### src/rtl/keypad_scanner.sv
// 4x4 matrix keypad scanner: walks active-low column strobes, debounces whole scans,
// rejects multi-key presses and shifts accepted hex codes into an 8-digit register.
module keypad_scanner #(
    parameter int SCAN_INTERVAL  = 10000,
    parameter int DEBOUNCE_SCANS = 4
) (
    input  logic        Clk,
    input  logic        Reset,
    input  logic [3:0]  row,
    input  logic        clear,
    output logic [3:0]  col,
    output logic        key_valid,
    output logic [3:0]  key_code,
    output logic        key_held,
    output logic [31:0] digits
);

    localparam int CNT_W = $clog2(SCAN_INTERVAL);
    localparam int MC_W  = $clog2(DEBOUNCE_SCANS + 1);
    localparam logic [CNT_W-1:0] CNT_LAST = CNT_W'(SCAN_INTERVAL - 1);
    localparam logic [MC_W-1:0]  MC_FULL  = MC_W'(DEBOUNCE_SCANS);
    // Nibble {r,c} holds the code printed on that key.
    localparam logic [63:0] KEYMAP = 64'hDEF0_C987_B654_A321;

    typedef enum logic [1:0] {RES_NONE, RES_SINGLE, RES_MULTI} res_e;
    typedef enum logic {ST_IDLE, ST_PRESSED} state_e;

    logic [3:0]       row_meta_q, row_sync_q;
    logic [CNT_W-1:0] cnt_q, cnt_d;
    logic [1:0]       c_q, c_d;
    res_e             acc_kind_q, acc_kind_d;
    logic [3:0]       acc_code_q, acc_code_d;
    res_e             cand_kind_q, cand_kind_d;
    logic [3:0]       cand_code_q, cand_code_d;
    logic [MC_W-1:0]  match_q, match_d;
    logic             eval_q, eval_d;
    state_e           state_q, state_d;
    logic             valid_q, valid_d;
    logic [3:0]       code_q, code_d;
    logic [31:0]      digits_q, digits_d;

    logic [3:0]  low;
    logic [2:0]  hits;
    logic [1:0]  row_idx;
    logic [3:0]  col_code;
    logic        sample;
    res_e        merged_kind;
    logic [3:0]  merged_code;
    logic        same_as_cand;
    logic [31:0] digits_base;

    always_comb begin
        low     = ~row_sync_q;
        hits    = 3'(low[0]) + 3'(low[1]) + 3'(low[2]) + 3'(low[3]);
        row_idx = 2'd0;
        for (int unsigned r = 0; r < 4; r++) begin
            if (low[3-r]) row_idx = 2'(3 - r);
        end
        col_code = KEYMAP[4*int'({row_idx, c_q}) +: 4];
        sample   = (cnt_q == CNT_LAST);

        // Fold this column's hits into the scan accumulated so far.
        merged_kind = RES_NONE;
        merged_code = '0;
        if (acc_kind_q == RES_MULTI || hits > 3'd1 ||
            (acc_kind_q == RES_SINGLE && hits == 3'd1)) begin
            merged_kind = RES_MULTI;
        end else if (acc_kind_q == RES_SINGLE) begin
            merged_kind = RES_SINGLE;
            merged_code = acc_code_q;
        end else if (hits == 3'd1) begin
            merged_kind = RES_SINGLE;
            merged_code = col_code;
        end
        same_as_cand = (merged_kind == cand_kind_q) &&
                       (merged_kind != RES_SINGLE || merged_code == cand_code_q);

        cnt_d       = sample ? '0 : cnt_q + CNT_W'(1);
        c_d         = sample ? c_q + 2'd1 : c_q;
        acc_kind_d  = acc_kind_q;
        acc_code_d  = acc_code_q;
        cand_kind_d = cand_kind_q;
        cand_code_d = cand_code_q;
        match_d     = match_q;
        eval_d      = 1'b0;

        if (sample) begin
            if (c_q == 2'd3) begin
                acc_kind_d = RES_NONE;
                acc_code_d = '0;
                eval_d     = 1'b1;
                if (merged_kind == RES_MULTI) begin
                    cand_kind_d = RES_MULTI;
                    cand_code_d = '0;
                    match_d     = '0;
                end else if (!same_as_cand) begin
                    cand_kind_d = merged_kind;
                    cand_code_d = merged_code;
                    match_d     = MC_W'(1);
                end else if (match_q != MC_FULL) begin
                    match_d = match_q + MC_W'(1);
                end
            end else begin
                acc_kind_d = merged_kind;
                acc_code_d = merged_code;
            end
        end
    end

    always_comb begin
        state_d     = state_q;
        valid_d     = 1'b0;
        code_d      = code_q;
        digits_base = clear ? '0 : digits_q;
        digits_d    = digits_base;
        if (eval_q && match_q == MC_FULL) begin
            unique case (state_q)
                ST_IDLE: begin
                    if (cand_kind_q == RES_SINGLE) begin
                        state_d  = ST_PRESSED;
                        valid_d  = 1'b1;
                        code_d   = cand_code_q;
                        digits_d = {digits_base[27:0], cand_code_q};
                    end
                end
                ST_PRESSED: begin
                    if (cand_kind_q == RES_NONE) state_d = ST_IDLE;
                end
                default: state_d = ST_IDLE;
            endcase
        end
    end

    always_ff @(posedge Clk) begin
        if (Reset) begin
            row_meta_q  <= '1;
            row_sync_q  <= '1;
            cnt_q       <= '0;
            c_q         <= '0;
            acc_kind_q  <= RES_NONE;
            acc_code_q  <= '0;
            cand_kind_q <= RES_NONE;
            cand_code_q <= '0;
            match_q     <= '0;
            eval_q      <= 1'b0;
            state_q     <= ST_IDLE;
            valid_q     <= 1'b0;
            code_q      <= '0;
            digits_q    <= '0;
        end else begin
            row_meta_q  <= row;
            row_sync_q  <= row_meta_q;
            cnt_q       <= cnt_d;
            c_q         <= c_d;
            acc_kind_q  <= acc_kind_d;
            acc_code_q  <= acc_code_d;
            cand_kind_q <= cand_kind_d;
            cand_code_q <= cand_code_d;
            match_q     <= match_d;
            eval_q      <= eval_d;
            state_q     <= state_d;
            valid_q     <= valid_d;
            code_q      <= code_d;
            digits_q    <= digits_d;
        end
    end

    assign col       = ~(4'b0001 << c_q);
    assign key_valid = valid_q & ~Reset;
    assign key_code  = code_q;
    assign key_held  = (state_q == ST_PRESSED);
    assign digits    = digits_q;

endmodule

### config.mk
export PLATFORM = ihp-sg13g2
export DESIGN_NAME = keypad_scanner
export DESIGN_NICKNAME = d
export VERILOG_FILES = /design/src/rtl/keypad_scanner.sv
export SDC_FILE = /design/constraint.sdc
export NUM_CORES = 1
export LEC_CHECK = 0
export ABC_AREA = 1
export BUFFER_PORTS_ARGS = -buffer_cell sg13g2_buf_1
export CAP_MARGIN = 10
export CORE_MARGIN = 20
export CORE_UTILIZATION = 25
export DETAILED_ROUTE_END_ITERATION = 16
export GPL_TIMING_DRIVEN = 1
export SLEW_MARGIN = 20
export SYNTH_ARGS = -nofsm -noshare
export SYNTH_HDL_FRONTEND = slang
export SYNTH_SLANG_ARGS = --single-unit
### constraint.sdc
create_clock -name Clk -period 3.2 [get_ports Clk]
set_input_delay 0.32 -clock Clk [delete_from_list [all_inputs] [get_ports Clk]]
set_output_delay 0.32 -clock Clk [all_outputs]
set_load 0.02 [all_outputs]
==> results.toml, run 1 <==
[outcome]
status = "finished, violations left"
failed_checks = "max-fanout violations"

[power_and_ir_drop]
leakage_nw = 1170
power.density_mw_per_mm2 = 287
worst_ir_drop_vdd_uv = 3300

[timing]
period_share = 0.613
setup_tns_ps = 0
max_freq_mhz = 510
finalHoldViolations = 0
rsz0062_at_grt = "false"
relSlewSlack = 0.886
setup_violations = 0
fin_worst_skew_ps = 8.90
drv_fanout = 1
min_period_ps = 1960
tightest_slew_ps = 286
slew_violations = 0

[logic_synthesis]
synth.yosys.seq_area_share = 0.560
netlist.area_leader.share = 0.560
synth-main-ff-cell = "dfrbpq_1"
syn_inst = 446
syn_area_mm2 = 0.00683
yosysWarnings = 1
synth_top_cells_by_count = "78 x dfrbpq_1, 76 x nand2_1, 67 x a21oi_1"
synthDistinctLibCells = 22
ys_seq_elements = 78
yosys.cell_count.top_type = "dfrbpq_1"
postSynthAreaPerCell_um2 = 15.3
synth.area.top_cells = "dfrbpq_1 56%, a21oi_1 8.9%, nand2_1 8.1%, nor3_1 6.0%, nor2_1 4.7%"
yosys.area.top_type = "dfrbpq_1"

[routing]
metal3_length_um = 5590
routed_wl_um = 12000
detail-route-antenna-nets = 0
vias = 3115
metal4WireLength_um = 100
highest-signal-layer = "Metal4"
drt_iter0_drc = 128
vias_per_cell = 5.19
drc = 0
drt_first_pass_iters = 4
wire_per_inst_um = 20.0
wl_metal2_um = 6310

[cts]
path_clk_slew_ps = 30
cts_tree = "done"
cts_resized = 0
cts_inserted_buffers = 17
clockRootBuffer = "buf_8"
cts_num_sinks = 78
hold_buffers = 0
ctsHtreeMaxLevel = 4
clock_latency_ps = 300
clk_path_buf_depth = 2
cts_setup_buffers = 0

[place]
hpwlAfterDp_um = 9230
dp.cells = 581
gp_congestion = 0.504
io_buffers = 48

[critical_path]
required_ps = 3370
r2r_slack_ps = 1240
worst_setup_path_end_kind = "flip-flop"
critPathKind = "reg2reg"
cp-start-kind = "flip-flop"
critPathArrivalTime_ps = 2130
worstPathMaxFanout = 7

[cells_and_area]
fillers = 1797
fin_cells = 600
syn2layout_area_growth_pct = 25.5
layout-drive-gt1-share = 0.0500
n_antenna_cell = 0
final_nets = 607

[hold_path]
hold_path_class = "in2reg"

[floorplan]
initial_core_util = 0.254
tap_cells = 0
die-area_mm2 = 0.0421
ios = 49
die-width_um = 205
die_height_um = 205
rows = 43
core_region_area_mm2 = 0.0268

[global_routing]
grtUsageTotal = 0.0405
antenna_found_initial = 0
grt_first_pass_wirelength_um = 19200
grt_pass1_vias = 3142
grt_max_degree = 17
gr-total-overflow = 0

[run]
maxCapViolCount = 0
## placed cells by master, fill, tap and decap left out
master | netlist | layout
nand3b_1 | 1 | 1
buf_16 | 0 | 16
buf_8 | 0 | 1
o21ai_1 | 11 | 11
nand4_1 | 4 | 4
nand2b_1 | 14 | 14
nand3_1 | 27 | 27
inv_2 | 2 | 2
nand2_2 | 8 | 8
nor3_1 | 45 | 45
and2_1 | 1 | 1
tiehi | 1 | 78
nor3_2 | 1 | 1
nand2_1 | 76 | 76
nor2_2 | 1 | 1
nor2_1 | 44 | 44
a21oi_1 | 67 | 67
a21oi_2 | 1 | 1
nor4_1 | 1 | 1
dfrbpq_1 | 78 | 78
xnor2_1 | 1 | 1
nor2b_1 | 10 | 10
inv_1 | 33 | 35
buf_1 | 19 | 77
## logic make-up (layout without fill, tap and decap cells)
| logic type | Yosys count | after routing | share of synthesized area |
|---|---|---|---|
| AND/OR/NAND/NOR | 233 | 233 | 0.283 |
| AO/OA/AOI/OAI | 79 | 79 | 0.106 |
| flip-flops | 78 | 78 | 0.560 |
| buffers and inverters | 54 | 131 | 0.0486 |
| other | 1 | 78 | 0.00106 |
| XOR/XNOR | 1 | 1 | 0.00213 |
## state kept, by name, indices dropped and copies added, names as in the netlist
register,flops
cand_kind_q,2
eval_q,1
row_sync_q,4
key_code,4
acc_code_q,4
c_q,2
digits,32
cand_code_q,4
key_held,1
match_q,3
cnt_q,14
row_meta_q,4
acc_kind_q,2
valid_q,1
## cell type report
cell class | count | area [um2] | share of cell area
clock buffers | 17 | 749 | 0.0874
clock inverters | 2 | 10.9 | 0.00127
multi-input cells | 313 | 2670 | 0.311
flip-flops and latches | 78 | 3820 | 0.446
tie cells | 78 | 566 | 0.0661
inverters | 35 | 194 | 0.0227
repair buffers | 77 | 559 | 0.0652
## power by group
part / switching [mW] / total [mW] / internal, mW
clock network: 0.323 / 1.07 / 0.749
registers: 0.00233 / 1.32 / 1.32
logic: 0.0458 / 0.0642 / 0.0183
total: 0.371 / 2.46 / 2.09
## final timing paths
kind,from,to,cells past startpoint
max,row_sync_q[0],cand_code_q[0],19
max reg2reg,row_sync_q[0],cand_code_q[0],19
min reg2reg,row_meta_q[2],row_sync_q[2],1
min,row[3],row_meta_q[3],2
## routing by layer
metal | global-route usage | vias to the layer above
Metal1 | - | 1770
Metal2 | 0.0960 | 1310
Metal3 | 0.0689 | 35
Metal4 | 0 | 0
Metal5 | 0 | -
## stage by stage
stage                     setup slack [ps]  total power, mW   util  area [um2]  hold slack [ps]
after CTS                             1230             2.48  0.319        8570              157
after global placement                1290             1.39  0.291        7810              254
after detailed placement              1250             1.40  0.291        7810              255
after floorplan                       1610             1.38      -        7390              246
final                                 1240             2.46  0.319        8570              175
after global routing                   972             2.53  0.319        8570              157
## worst max-delay path: stages, from the launching register on
cell and delay (ps):
dfrbpq_1 230, nand2_2 90, nand2_1 60, nand2_2 80
nand2_1 60, nand2_2 60, nor3_2 180, buf_1 180
inv_2 60, nor2_2 90, nand3_1 100, nor2_1 70
nand2_1 70, nand2_2 60, nand2_2 50, nand2_2 60
buf_1 160, inv_2 90, nor2_1 70, nor3_1 40
Power figures use the tool's default switching activity.
==> run 2: changes to the inputs <==
==> constraint.sdc (replaced) <==
create_clock -name Clk -period 1.9 [get_ports Clk]
set_input_delay 0.19 -clock Clk [delete_from_list [all_inputs] [get_ports Clk]]
set_output_delay 0.19 -clock Clk [all_outputs]
set_load 0.02 [all_outputs]
==> run 2 against run 1 <==
Effect of this change:
- the run still ends with max-fanout violations unresolved
- design area grew 1.3%
- via count grew 0.39%
- final cell count grew 1.7%
- largest cell class unchanged
==> results.toml, run 2 (synthesis gave the netlist of run 1 again) <==
[critical_path]
cp-start-kind = "flip-flop"
worst_setup_path_end_kind = "flip-flop"
worstPathMaxFanout = 7
critPathArrivalTime_ps = 1920
critPathKind = "reg2reg"
required_ps = 2080

[place]
hpwlAfterDp_um = 9150
gp_congestion = 0.499
io_buffers = 48
place_ws_ps = 136

[floorplan]
rows = 43
die_height_um = 205
core_region_area_mm2 = 0.0268
initial_core_util = 0.254
die-area_mm2 = 0.0421
tap_cells = 0
ios = 49
die-width_um = 205

[cts]
hold_buffers = 0
cts_inserted_buffers = 17
clock_latency_ps = 300
path_clk_slew_ps = 30
cts_num_sinks = 78
clk_path_buf_depth = 2
clockRootBuffer = "buf_8"
cts_tree = "done"
ctsHtreeMaxLevel = 4

[global_routing]
grtUsageTotal = 0.0389
gr-total-overflow = 0
grt_first_pass_wirelength_um = 18400
grt_pass1_vias = 3143
grt_max_degree = 17
antenna_found_initial = 0

[cells_and_area]
final_cell_mix = "86 x buf_1, 78 x tiehi, 77 x dfrbpq_1"
layout-drive-gt1-share = 0.0607
fillers = 1777
final_nets = 617
syn2layout_area_growth_pct = 27.1
largest_reg_flops = 32
n_antenna_cell = 0
layout_commonest_cell = "buf_1"

[run]
maxCapViolCount = 0

[routing]
wl_metal2_um = 5930
drc = 0
metal4WireLength_um = 136
vias_per_cell = 5.13
vias = 3127
drt_first_pass_iters = 4
metal3_length_um = 5620
drt_iter0_drc = 110
routed_wl_um = 11700
wire_per_inst_um = 19.2
detail-route-antenna-nets = 0

[power_and_ir_drop]
leakage_nw = 1170
worst_ir_drop_vdd_uv = 4330
power.density_mw_per_mm2 = 476

[hold_path]
hold_path_class = "in2reg"

[outcome]
status = "finished, violations left"
failed_checks = "max-fanout violations"

[timing]
setup_violations = 0
drv_fanout = 1
tightest_slew_ps = 263
relSlewSlack = 0.895
period_share = 0.914
setup_tns_ps = 0
fin_worst_skew_ps = 8.03
max_freq_mhz = 576
finalHoldViolations = 0
min_period_ps = 1740
slew_violations = 0
worst_slack_ps = 164
==> run 2: final timing paths <==
kind | startpoint | cells past startpoint | slack, ps | to
worst max-delay path | row_sync_q[0] | 18 | 160 | match_q[0]
worst min-delay path | row[0] | 2 | 50 | row_meta_q[0]
worst max register to register | row_sync_q[0] | 18 | 160 | match_q[0]
worst min register to register | row_meta_q[3] | 1 | 260 | row_sync_q[3]
==> run 2: what timing repair did <==
action	in CTS	in global routing
resized for setup	0	6
setup buffers	0	3
setup endpoints to repair	0	10
hold endpoints to repair	0	0
==> run 2: worst max-delay path: stages (launching register included) <==
cell and delay [ps]:
dfrbpq_2 210, nand2_2 90, nand2_1 70, nand2_2 80, a21oi_2 90, nor2_1 60, nor3_2 110, buf_8 110
inv_2 40, nor2_2 80, nand3_1 90, nor2_1 70, nand2_1 70, nand2_2 50, nand2_2 50, nand2_2 80
buf_1 100, nand3b_1 90, nor2b_1 80
==> run 2: per-layer routing <==
metal   share of wire  track usage  vias to the layer above
Metal5              0            0                        -
Metal4          0.012            0                        0
Metal3           0.48       0.0673                       35
Metal2           0.51       0.0906                     1306
Metal1              -            -                     1786
==> run 2: layout make-up <==
class	instances	area, um2	share of cell area
Sequential cell	78	3820	0.440
Timing Repair Buffer	87	648	0.0746
Tie cell	78	566	0.0652
Multi-Input combinational cell	313	2690	0.310
Clock inverter	2	10.9	0.00125
Clock buffer	17	749	0.0863
Inverter	35	194	0.0224
==> run 2: report_power, final <==
part	total [mW]	switching (mW)	internal, mW
logic	0.112	0.0781	0.0336
registers	2.22	0.00391	2.22
clock network	1.79	0.529	1.26
total	4.13	0.611	3.52
==> run 2: through the flow <==
step / hold WS, ps / utilization / std cells / instance area [um2] / power, mW
after floorplan: 246 / - / 523 / 7390 / 2.33
after global placement: 254 / 0.293 / 588 / 7860 / 2.35
after detailed placement: 255 / 0.293 / 588 / 7860 / 2.35
after CTS: 30.9 / 0.321 / 607 / 8620 / 4.17
after global routing: 23.0 / 0.323 / 610 / 8680 / 4.24
final: 47.8 / 0.323 / 610 / 8680 / 4.13
